**config.mk**
```make
export PLATFORM = asap7
export DESIGN_NAME = neuron_mac
export DESIGN_NICKNAME = d
export VERILOG_FILES = /design/src/rtl/neuron_mac.sv
export SDC_FILE = /design/constraint.sdc
export NUM_CORES = 1
export LEC_CHECK = 0
export BUFFER_PORTS_ARGS = -buffer_cell BUFx4_ASAP7_75t_R
export CAP_MARGIN = 20
export CORE_MARGIN = 1.2
export CORE_UTILIZATION = 50
export CORNER = TC
export CTS_CLUSTER_SIZE = 8
export DETAILED_ROUTE_END_ITERATION = 8
export GPL_ROUTABILITY_DRIVEN = 0
export GPL_TIMING_DRIVEN = 0
export PLACE_DENSITY = 0.69
export SYNTH_ARGS = -nofsm -noshare
export SYNTH_HDL_FRONTEND = slang
export SYNTH_SLANG_ARGS = --single-unit
```
**constraint.sdc**
```tcl
# times in ps, capacitances in fF
create_clock -name clk -period 1230 [get_ports clk]
set_clock_uncertainty 15 [all_clocks]
set_input_delay 61.5 -clock clk [delete_from_list [all_inputs] [get_ports clk]]
set_output_delay 61.5 -clock clk [all_outputs]
set_load 5 [all_outputs]
```
**src/rtl/neuron_mac.sv**
```systemverilog
// neuron_mac: buffered x*w multiply-accumulate neuron
// with bias, optional ReLU, shift and output saturation.
module neuron_mac #(
  parameter int N_ENTRIES = 4,
  parameter int DATA_W    = 8,
  parameter int ACC_W     = 20,
  parameter int SHIFT     = 0
) (
  input  logic                             clk,
  input  logic                             reset_n,
  input  logic                             wr_en,
  input  logic                             rd_en,
  input  logic                             output_ready,
  input  logic [DATA_W-1:0]                x_in,
  input  logic [DATA_W-1:0]                w_in,
  input  logic [ACC_W-1:0]                 bias,
  input  logic                             relu_en,
  output logic [DATA_W-1:0]                result,
  output logic                             result_valid,
  output logic                             busy,
  output logic [$clog2(N_ENTRIES+1)-1:0]   count,
  output logic                             wr_drop,
  output logic                             sat
);

  localparam int CNT_W = $clog2(N_ENTRIES + 1);
  localparam int DEPTH = 1 << CNT_W;
  localparam int PW    = 2 * DATA_W;

  localparam logic [CNT_W-1:0] FULL = CNT_W'(N_ENTRIES);
  localparam logic [CNT_W-1:0] ONE  = CNT_W'(1);

  localparam logic [ACC_W-1:0] ACC_MAX =
    {1'b0, {(ACC_W-1){1'b1}}};
  localparam logic [ACC_W-1:0] ACC_MIN =
    {1'b1, {(ACC_W-1){1'b0}}};
  localparam logic [DATA_W-1:0] RES_MAX =
    {1'b0, {(DATA_W-1){1'b1}}};
  localparam logic [DATA_W-1:0] RES_MIN =
    {1'b1, {(DATA_W-1){1'b0}}};

  typedef enum logic [1:0] {
    S_IDLE,
    S_ACCUM,
    S_BIAS,
    S_DONE
  } state_t;

  state_t r_state;
  state_t w_state_nxt;

  logic [DATA_W-1:0] r_x [DEPTH];
  logic [DATA_W-1:0] r_w [DEPTH];

  logic [CNT_W-1:0]  r_count;
  logic [CNT_W-1:0]  r_idx;
  logic [ACC_W-1:0]  r_acc;
  logic              r_sat;
  logic [DATA_W-1:0] r_result;
  logic              r_wr_drop;

  logic              w_wr_ok;
  logic              w_start;
  logic              w_last;

  logic signed [PW-1:0] w_prod;
  logic [ACC_W:0]       w_sum;
  logic                 w_ovf;
  logic [ACC_W-1:0]     w_acc_nxt;

  logic [ACC_W:0]           w_bsum;
  logic                     w_bovf;
  logic [ACC_W-1:0]         w_v;
  logic signed [ACC_W-1:0]  w_relu;
  logic signed [ACC_W-1:0]  w_sh;
  logic [ACC_W-DATA_W:0]    w_hi;
  logic                     w_fits;
  logic [DATA_W-1:0]        w_res;

  // A write is accepted only in IDLE with room left
  assign w_wr_ok = (r_state == S_IDLE) && wr_en
                && (r_count != FULL);
  // Start also when the same-cycle write makes count nonzero
  assign w_start = (r_state == S_IDLE) && rd_en
                && ((r_count != '0) || w_wr_ok);
  assign w_last  = (r_idx == r_count - ONE);

  // Accumulate step with clamp to the ACC_W signed range
  assign w_prod = $signed(r_x[r_idx]) * $signed(r_w[r_idx]);
  assign w_sum  = {r_acc[ACC_W-1], r_acc}
                + {{(ACC_W+1-PW){w_prod[PW-1]}}, w_prod};
  assign w_ovf  = w_sum[ACC_W] != w_sum[ACC_W-1];
  assign w_acc_nxt = w_ovf
    ? (w_sum[ACC_W] ? ACC_MIN : ACC_MAX)
    : w_sum[ACC_W-1:0];

  // Bias add, ReLU, shift, then clamp to DATA_W
  assign w_bsum = {r_acc[ACC_W-1], r_acc}
                + {bias[ACC_W-1], bias};
  assign w_bovf = w_bsum[ACC_W] != w_bsum[ACC_W-1];
  assign w_v    = w_bovf
    ? (w_bsum[ACC_W] ? ACC_MIN : ACC_MAX)
    : w_bsum[ACC_W-1:0];
  assign w_relu = (relu_en && w_v[ACC_W-1])
    ? '0 : $signed(w_v);
  assign w_sh   = w_relu >>> SHIFT;
  assign w_hi   = w_sh[ACC_W-1:DATA_W-1];
  assign w_fits = (&w_hi) || !(|w_hi);
  assign w_res  = w_fits
    ? w_sh[DATA_W-1:0]
    : (w_sh[ACC_W-1] ? RES_MIN : RES_MAX);

  // State register
  always_ff @(posedge clk) begin
    if (!reset_n) r_state <= S_IDLE;
    else          r_state <= w_state_nxt;
  end

  // Next-state selection
  always_comb begin
    w_state_nxt = r_state;
    unique case (r_state)
      S_IDLE:  if (w_start) w_state_nxt = S_ACCUM;
      S_ACCUM: if (w_last) w_state_nxt = S_BIAS;
      S_BIAS:  w_state_nxt = S_DONE;
      S_DONE:  if (output_ready) w_state_nxt = S_IDLE;
    endcase
  end

  // Operand buffer; contents are don't-care while empty
  always_ff @(posedge clk) begin
    if (w_wr_ok) begin
      r_x[r_count] <= x_in;
      r_w[r_count] <= w_in;
    end
  end

  // Count, accumulator, flags and result register
  always_ff @(posedge clk) begin
    if (!reset_n) begin
      r_count   <= '0;
      r_idx     <= '0;
      r_acc     <= '0;
      r_sat     <= 1'b0;
      r_result  <= '0;
      r_wr_drop <= 1'b0;
    end else begin
      r_wr_drop <= wr_en && !w_wr_ok;
      if (w_wr_ok) r_count <= r_count + ONE;
      unique case (r_state)
        S_IDLE: begin
          if (w_start) begin
            r_acc <= '0;
            r_sat <= 1'b0;
            r_idx <= '0;
          end
        end
        S_ACCUM: begin
          r_acc <= w_acc_nxt;
          r_idx <= r_idx + ONE;
          if (w_ovf) r_sat <= 1'b1;
        end
        S_BIAS: begin
          r_result <= w_res;
          if (w_bovf || !w_fits) r_sat <= 1'b1;
        end
        S_DONE: begin
          if (output_ready) r_count <= '0;
        end
      endcase
    end
  end

  assign result       = r_result;
  assign result_valid = (r_state == S_DONE);
  assign busy         = (r_state == S_ACCUM)
                     || (r_state == S_BIAS);
  assign count        = r_count;
  assign wr_drop      = r_wr_drop;
  assign sat          = r_sat;

endmodule

```
==> flow_metrics.env, run 1 <==
export IMPL_status="completed"
export IMPL_required_ps=1293
export IMPL_syn_num_nets=1561
export IMPL_port_buffers=55
export IMPL_setup_viol=0
export IMPL_critPathArrivalTime_ps=1249
export IMPL_stdcell_area_um2=195
export IMPL_synthToLayoutAreaGrowth_pct=9.81
export IMPL_ys_types=40
export IMPL_synthFlopType="DFFHQNx1"
export IMPL_die_w_um=21.3
export IMPL_vias=12609
export IMPL_die_h_um=21.3
export IMPL_grt_pass1_vias=11683
export IMPL_syn_inst=1451
export IMPL_postPlaceCellArea_um2=188
export IMPL_track_usage=0.102
export IMPL_hold_violations=0
export IMPL_crit_type="flip-flop to flip-flop"
export IMPL_h_tree_depth=4
export IMPL_post_place_cells=1644
export IMPL_timing_final_max_slew_violations=0
export IMPL_period_needed_ps=1186
export IMPL_hp_class="input port to flip-flop"
export IMPL_startpoint_type="flip-flop"
export IMPL_slew_headroom=0.526
export IMPL_path_max_fanout=10
export IMPL_drc_errors=0
export IMPL_tightest_slew_ps=152
export IMPL_clock_root_buffer="BUFx4"
export IMPL_tritoncts="done"
export IMPL_coreArea_um2=350
export IMPL_fin_nets=1657
export IMPL_max_freq_mhz=843
export IMPL_yosys_area_share_simple=0.213
export IMPL_yosysTopAreaCell="DFFHQNx1"
export IMPL_drt_pre_antenna_iters=4
export IMPL_pre_cts_ws_ps=-56.8
export IMPL_grt_busiest_layer="M2"
export IMPL_num_rows=69
export IMPL_yosysSeqAreaShare=0.251
export IMPL_end_kind="flip-flop"
export IMPL_slowest_delay_ps=72
export IMPL_clk_latency_ps=88
export IMPL_drive_gt1_frac=0.400
export IMPL_cts_clk_slew_worst_paths_ps=16
export IMPL_ios=57
export IMPL_grt_max_degree=20
export IMPL_synth_comb_area_leader="compound AO/OA/AOI/OAI gates"
export IMPL_worst_path_max_delay_cell="FAx1"
export IMPL_r2r_cells=34
export IMPL_synth_compound_area_share=0.256
export IMPL_ys_ff_latch=153
export IMPL_ant_nets=0
export IMPL_cts_buffers=17
export IMPL_timing_final_ws_setup_ps=44.0
export IMPL_yosysWarnings=3
export IMPL_antennaDiodeCount=0
export IMPL_synth_fa_ha_area_frac=0.0935
export IMPL_hpwl_um=2970
export IMPL_max_cap_violations=0
export IMPL_whs_path_depth=3
export IMPL_syn_area_um2=178
export IMPL_wire_per_inst_um=2.24
export IMPL_grt_pass1_wl_um=6010
export IMPL_synthArstFlopShare=0
export IMPL_vias_per_cell=7.43
export IMPL_gr_usage_m3=0.223
export IMPL_grt_overflow_total=0
export IMPL_finalSetupTns_ps=0
export IMPL_finalNonFillerCells=1696
export IMPL_drtIter0Drc=250
export IMPL_crit_path_frequent_cell="FAx1"
export IMPL_synth_xor_area_share=0.108
export IMPL_wirelength_um=3810
export IMPL_start_util=0.508
export IMPL_synth_area_per_cell_um2=0.123
export IMPL_synth_top_cell_area_share=0.251
export IMPL_clock_sinks=153
export IMPL_die_area_um2=452
export IMPL_use_m2=0.230
export IMPL_synth_area_leaders="DFFHQNx1 (25%), FAx1 (7.8%), XNOR2x2 (7.2%)"
export IMPL_gr_usage_m4=0.0204
export IMPL_clockBufferDepth=2
export IMPL_fin_crit_sh=0.964
cells in the mapped netlist, types with 3 or more instances:
master,count
AND2x2,102
AND3x1,23
AND4x1,11
AO211x2,7
AO21x1,143
AO221x1,10
AO22x1,4
AO32x1,38
AOI211x1,3
AOI21x1,26
AOI22x1,3
BUFx2,70
BUFx3,8
BUFx6f,5
DFFHQNx1,153
FAx1,68
INVx1,165
INVx2,4
MAJx2,21
NAND2x1,111
NOR2x1,101
NOR3x1,5
OA211x2,52
OA21x2,86
OA222x2,9
OA22x2,4
OAI21x1,27
OAI22x1,3
OR2x2,21
OR3x1,20
OR4x1,12
OR5x1,9
XNOR2x2,80
XOR2x2,40
worst paths after layout:
check             from   endpoint  slack [ps]
max          flip-flop   r_acc[3]          44
min            relu_en  result[7]           8
max reg2reg  flip-flop   r_acc[3]          44
min reg2reg        sat        sat          44
critical path, delay by kind of cell, from the launching register on:
kind                     cells  cell delay, ps
AO/OA/AOI/OAI                9             290
buffers and inverters        8             186
flip-flops                   1              55
XOR/XNOR                     1              39
AND/OR/NAND/NOR             10             307
adder cells (fa/ha/maj)      6             265
per-layer routing:
layer	vias up	wire (um)	share of wire
M1	4932	-	-
M2	7019	1460	0.38
M3	599	1990	0.52
M4	59	277	0.073
M5	0	77	0.020
M6	0	0	0
M7	-	0	0
flip-flops by register name (all words and copies together), names as in the netlist, named ones only:
register and count:
r_w 56, r_x 56, r_acc 20, result 8, count 3, r_idx 3
r_state 2, sat 1, wr_drop 1
cell families after synthesis:
| logic type | after synthesis |
|---|---|
| compound gates | 417 |
| flops | 153 |
| simple gates | 420 |
| xor+xnor | 120 |
| buf+inv | 252 |
| fa+ha+maj | 89 |
layout by cell type (no fill, tap or decap), types with 23 or more instances in the layout:
master and instances:
INVx1 165, DFFHQNx1 153, AO21x1 143, NAND2x1 109
AND2x2 102, NOR2x1 101, OA21x2 86, BUFx2 80
XNOR2x2 80, FAx1 68, BUFx4 56, OA211x2 52
XOR2x2 40, AO32x1 38, OAI21x1 27, AOI21x1 26
AND3x1 23
through the flow:
step	hold slack (ps)	util
global placement	44.4	0.536
detailed placement	43.0	0.536
finish	8.30	0.558
global route	2.17	0.558
CTS	0.848	0.557
floorplan	41.5	-
final cells by class:
type                    instances  area (um2)
multi-input cells            1046         120
clock buffers                  24        4.74
fillers                      1884         155
repair buffers                 84        7.87
plain buffers                  76        6.23
well taps                     138        4.02
inverters                     169        7.45
clock inverters                 6        1.02
flip-flops and latches        153        44.6
repair_timing:
item / 4_1_cts / 5_1_grt
pin swaps: 4 / 8
hold endpoints to repair: 116 / 1
setup buffers: 5 / 5
setup endpoints to repair: 20 / 20
hold buffers: 18 / 1
resized for setup: 4 / 8
Power of run 1 is left out: the tool's default activity adds up to more than one toggle a clock period on the data nets, which glitch-free logic cannot reach.
==> run 2: changes to the inputs <==
CORE_ASPECT_RATIO = 1.25   (was not set)
==> run 2 against run 1 <==
Net effect: sequential share of layout area fell by 0.25 points; design area rose by 1.1%; critical path depth fell by 2; global-route usage barely moved.
==> flow_metrics.env, run 2 (synthesized netlist as in run 1, its figures left out) <==
export IMPL_wirelength_um=3840
export IMPL_fill_cells=1888
export IMPL_ant_nets=0
export IMPL_drtIter0Drc=265
export IMPL_end_kind="flip-flop"
export IMPL_hold_slack_ps=7.23
export IMPL_setup_viol=0
export IMPL_max_freq_mhz=838
export IMPL_period_needed_ps=1193
export IMPL_die_area_um2=453
export IMPL_status="completed"
export IMPL_grt_max_degree=20
export IMPL_timing_final_max_slew_violations=0
export IMPL_m2_length_um=1350
export IMPL_whs_path_depth=3
export IMPL_wl_m4_um=211
export IMPL_cts_buffers=17
export IMPL_m3_wirelength_um=2210
export IMPL_track_usage=0.103
export IMPL_wire_per_inst_um=2.22
export IMPL_startpoint_type="flip-flop"
export IMPL_finalSetupTns_ps=0
export IMPL_start_util=0.510
export IMPL_clockBufferDepth=2
export IMPL_r2r_slack_ps=37
export IMPL_pre_cts_ws_ps=-74.2
export IMPL_tritoncts="done"
export IMPL_crit_type="flip-flop to flip-flop"
export IMPL_grt_pass1_vias=12012
export IMPL_drive_gt1_frac=0.407
export IMPL_hold_end="result[7]"
export IMPL_grt_pass1_wl_um=6020
export IMPL_slowest_delay_ps=75
export IMPL_required_ps=1294
export IMPL_vias_per_cell=7.45
export IMPL_hpwl_um=3020
export IMPL_max_cap_violations=0
export IMPL_clk_latency_ps=86
export IMPL_layout_common_cells="INVx1 (165), DFFHQNx1 (153), AO21x1 (143)"
export IMPL_r2r_cells=32
export IMPL_critPathArrivalTime_ps=1257
export IMPL_final_common_cell="INVx1"
export IMPL_drc_errors=0
export IMPL_tightest_slew_ps=147
export IMPL_reg2reg_to="r_acc[15]"
export IMPL_h_tree_depth=4
export IMPL_timing_final_ws_setup_ps=37.0
export IMPL_die_w_um=19.3
export IMPL_num_rows=77
export IMPL_drt_pre_antenna_iters=4
export IMPL_worst_path_max_delay_cell="FAx1"
export IMPL_hold_violations=0
export IMPL_port_buffers=55
export IMPL_die_h_um=23.5
export IMPL_min_from="relu_en"
export IMPL_vias=12873
export IMPL_antennaDiodeCount=0
export IMPL_reg_top3="r_w: 56 flops, r_x: 56 flops, r_acc: 20 flops"
export IMPL_path_max_fanout=10
export IMPL_fin_crit_sh=0.970
export IMPL_crit_path_frequent_cell="FAx1"
export IMPL_fin_nets=1672
export IMPL_coreArea_um2=349
export IMPL_clock_sinks=153
export IMPL_hp_class="input port to flip-flop"
export IMPL_slew_headroom=0.541
export IMPL_synthToLayoutAreaGrowth_pct=11.0
export IMPL_grt_overflow_total=0
export IMPL_clock_root_buffer="BUFx4"
export IMPL_cts_clk_slew_worst_paths_ps=17
export IMPL_ios=57
## run 2: worst max path at each step
stage,to,slack [ps],cells past startpoint
floorplan,sat,50,35
global placement,sat,-65,35
detailed placement,sat,-74,35
CTS,r_acc[15],0.5,35
global route,sat,-6,32
finish,r_acc[15],37,32
## run 2: layout make-up
cell class / count / area [um2] / share of cell area
clock inverter: 9 / 1.31 / 0.00664
buffer: 74 / 6.15 / 0.0311
multi-input combinational: 1046 / 120 / 0.605
clock buffer: 23 / 4.71 / 0.0238
timing repair buffer: 101 / 9.36 / 0.0474
inverter: 169 / 7.45 / 0.0377
sequential: 153 / 44.6 / 0.226
tap: 154 / 4.49 / 0.0227
## run 2: what timing repair did
item | in CTS | in global routing
setup buffers | 5 | 22
hold buffers | 17 | 2
hold endpoints to repair | 113 | 2
endpoints found under the setup margin | 21 | 20
resized for setup | 12 | 6
pin swaps | 7 | 17
## run 2: critical path, delay by kind of cell (launching register included)
| kind | cells | cell delay, ps |
|---|---|---|
| AOI/OAI and AO/OA | 9 | 296 |
| xor gates and xnor gates | 1 | 44 |
| buffers and inverters | 7 | 193 |
| adders and majority gates | 6 | 289 |
| DFF | 1 | 67 |
| and+or+nand+nor | 9 | 271 |
## run 2: through the flow
step | cell area, um2 | std cells | utilization
after floorplan | 178 | 1451 | -
after detailed placement | 188 | 1660 | 0.539
after global placement | 188 | 1660 | 0.539
after CTS | 196 | 1709 | 0.561
after global routing | 198 | 1729 | 0.566
final | 198 | 1729 | 0.566
## run 2: metal layers
| metal | vias up | part of all wire | global-route usage |
|---|---|---|---|
| M2 | 7285 | 0.35 | 0.213 |
| M6 | 0 | 0 | 0 |
| M3 | 567 | 0.58 | 0.246 |
| M7 | - | 0 | 0 |
| M1 | 4964 | - | - |
| M5 | 0 | 0.016 | 0.0162 |
| M4 | 57 | 0.055 | 0.0136 |
Power of run 2 is left out for the same reason.
==> run 3: changes to the inputs <==
CTS_BUF_LIST = BUFx4_ASAP7_75t_R   (was not set)
==> run 3 against run 2 <==
Net effect: hold slack worse by 4.5 ps; clock-buffer cell count down 4; register-to-register slack better by 8 ps; worst setup slack better by 7.7 ps; sequential share of layout area up 0.35 points; critical endpoint is now sat; first-iteration DRC count up 7.2%; critical path depth up 1; highest routed layer unchanged; flip-flop and latch count unchanged; non-clock buffer count down 8; utilization down 0.86 points; cell count down 0.46%; routed wire length down 0.81%.
==> flow_metrics.env, run 3 (synthesized netlist as in run 1, its figures left out) <==
export IMPL_period_needed_ps=1185
export IMPL_clock_sinks=153
export IMPL_grt_overflow_total=0
export IMPL_tightest_slew_ps=147
export IMPL_finalNonFillerCells=1721
export IMPL_hp_class="input port to flip-flop"
export IMPL_status="completed"
export IMPL_max_freq_mhz=844
export IMPL_fin_crit_sh=0.964
export IMPL_wirelength_um=3800
export IMPL_reg_top3="r_w: 56 flops, r_x: 56 flops, r_acc: 20 flops"
export IMPL_start_util=0.510
export IMPL_hold_violations=0
export IMPL_whs_path_depth=2
export IMPL_required_ps=1278
export IMPL_coreArea_um2=349
export IMPL_cts_buffers=17
export IMPL_startpoint_type="flip-flop"
export IMPL_synthToLayoutAreaGrowth_pct=9.33
export IMPL_drtIter0Drc=284
export IMPL_worst_path_max_delay_cell="FAx1"
export IMPL_port_buffers=55
export IMPL_crit_type="flip-flop to flip-flop"
export IMPL_die_w_um=19.3
export IMPL_grt_pass1_vias=11961
export IMPL_h_tree_depth=4
export IMPL_postPlaceCellArea_um2=188
export IMPL_num_rows=77
export IMPL_layout_common_cells="INVx1 (165), DFFHQNx1 (153), AO21x1 (143)"
export IMPL_crit_path_frequent_cell="FAx1"
export IMPL_vias=12728
export IMPL_ant_nets=0
export IMPL_cts_clk_slew_worst_paths_ps=27
export IMPL_clk_latency_ps=79
export IMPL_slowest_delay_ps=74
export IMPL_drive_gt1_frac=0.403
export IMPL_hpwl_um=3020
export IMPL_tritoncts="done"
export IMPL_stdcell_area_um2=195
export IMPL_wire_per_inst_um=2.21
export IMPL_clockBufferDepth=2
export IMPL_die_area_um2=453
export IMPL_r2r_cells=33
export IMPL_drc_errors=0
export IMPL_end_kind="flip-flop"
export IMPL_post_place_cells=1660
export IMPL_clock_root_buffer="BUFx4"
export IMPL_ios=57
export IMPL_track_usage=0.102
export IMPL_critPathArrivalTime_ps=1233
export IMPL_drt_pre_antenna_iters=6
export IMPL_setup_viol=0
export IMPL_multiInputGateArea_um2=120
export IMPL_path_max_fanout=19
export IMPL_grt_max_degree=20
export IMPL_timing_final_max_slew_violations=0
export IMPL_antennaDiodeCount=0
export IMPL_slew_headroom=0.541
export IMPL_vias_per_cell=7.40
export IMPL_fill_cells=1912
export IMPL_final_common_cell="INVx1"
export IMPL_ff_latch_area_um2=44.6
export IMPL_finalSetupTns_ps=0
export IMPL_fin_nets=1664
export IMPL_die_h_um=23.5
export IMPL_max_cap_violations=0
export IMPL_grt_pass1_wl_um=5990
-- run 3: cell types whose count changed in the layout (fill, tap and decap cells not counted), moves of 6 or more --
cell and change:
BUFx4 +18, BUFx2 -6, BUFx3 -6, BUFx10 -17
-- run 3: worst max-delay path, delay by kind of cell, from the launching register on --
| kind | cells | cell delay (ps) |
|---|---|---|
| flip-flops | 1 | 56 |
| XOR/XNOR | 1 | 41 |
| AO/OA/AOI/OAI | 9 | 274 |
| AND/OR/NAND/NOR | 11 | 325 |
| buffers and inverters | 6 | 155 |
| adder cells (fa/ha/maj) | 6 | 287 |
-- run 3: per-layer routing --
| metal | vias to the layer above | share of wire | track usage | wire (um) |
|---|---|---|---|---|
| M2 | 7198 | 0.36 | 0.213 | 1350 |
| M5 | 0 | 0.017 | 0.0179 | 65 |
| M7 | - | 0 | 0 | 0 |
| M1 | 4949 | - | - | - |
| M4 | 55 | 0.052 | 0.0137 | 199 |
| M3 | 526 | 0.57 | 0.244 | 2190 |
| M6 | 0 | 0 | 0 | 0 |
-- run 3: area by class of cell --
class | instances | area share
multi-input combinational | 1046 | 0.614
timing repair buffer | 92 | 0.0447
tap | 154 | 0.0231
clock buffer | 19 | 0.00996
inverter | 169 | 0.0383
buffer | 75 | 0.0324
sequential | 153 | 0.229
clock inverter | 13 | 0.00824
-- run 3: repair_timing --
action	4_1_cts	5_1_grt
setup endpoints to repair	21	20
setup buffers	5	17
gates resized for setup	8	9
hold buffers	13	2
pin swaps	6	13
endpoints found under the hold margin	69	8
-- run 3: final timing paths --
path / start / to / slack [ps]
min: x_in[7] / r_x[1][7] / 3
max: flip-flop / sat / 45
max reg2reg: flip-flop / sat / 45
min reg2reg: sat / sat / 45
-- run 3: through the flow --
step	hold WS (ps)	util	worst slack, ps
4_1_cts	0.0541	0.552	3.15
6_report	2.76	0.557	44.7
3_5_place_dp	44.4	0.539	-74.2
2_1_floorplan	41.5	-	50.0
5_1_grt	0.0469	0.557	-6.28
3_3_place_gp	44.9	0.539	-64.6
Power of run 3 is left out for the same reason.
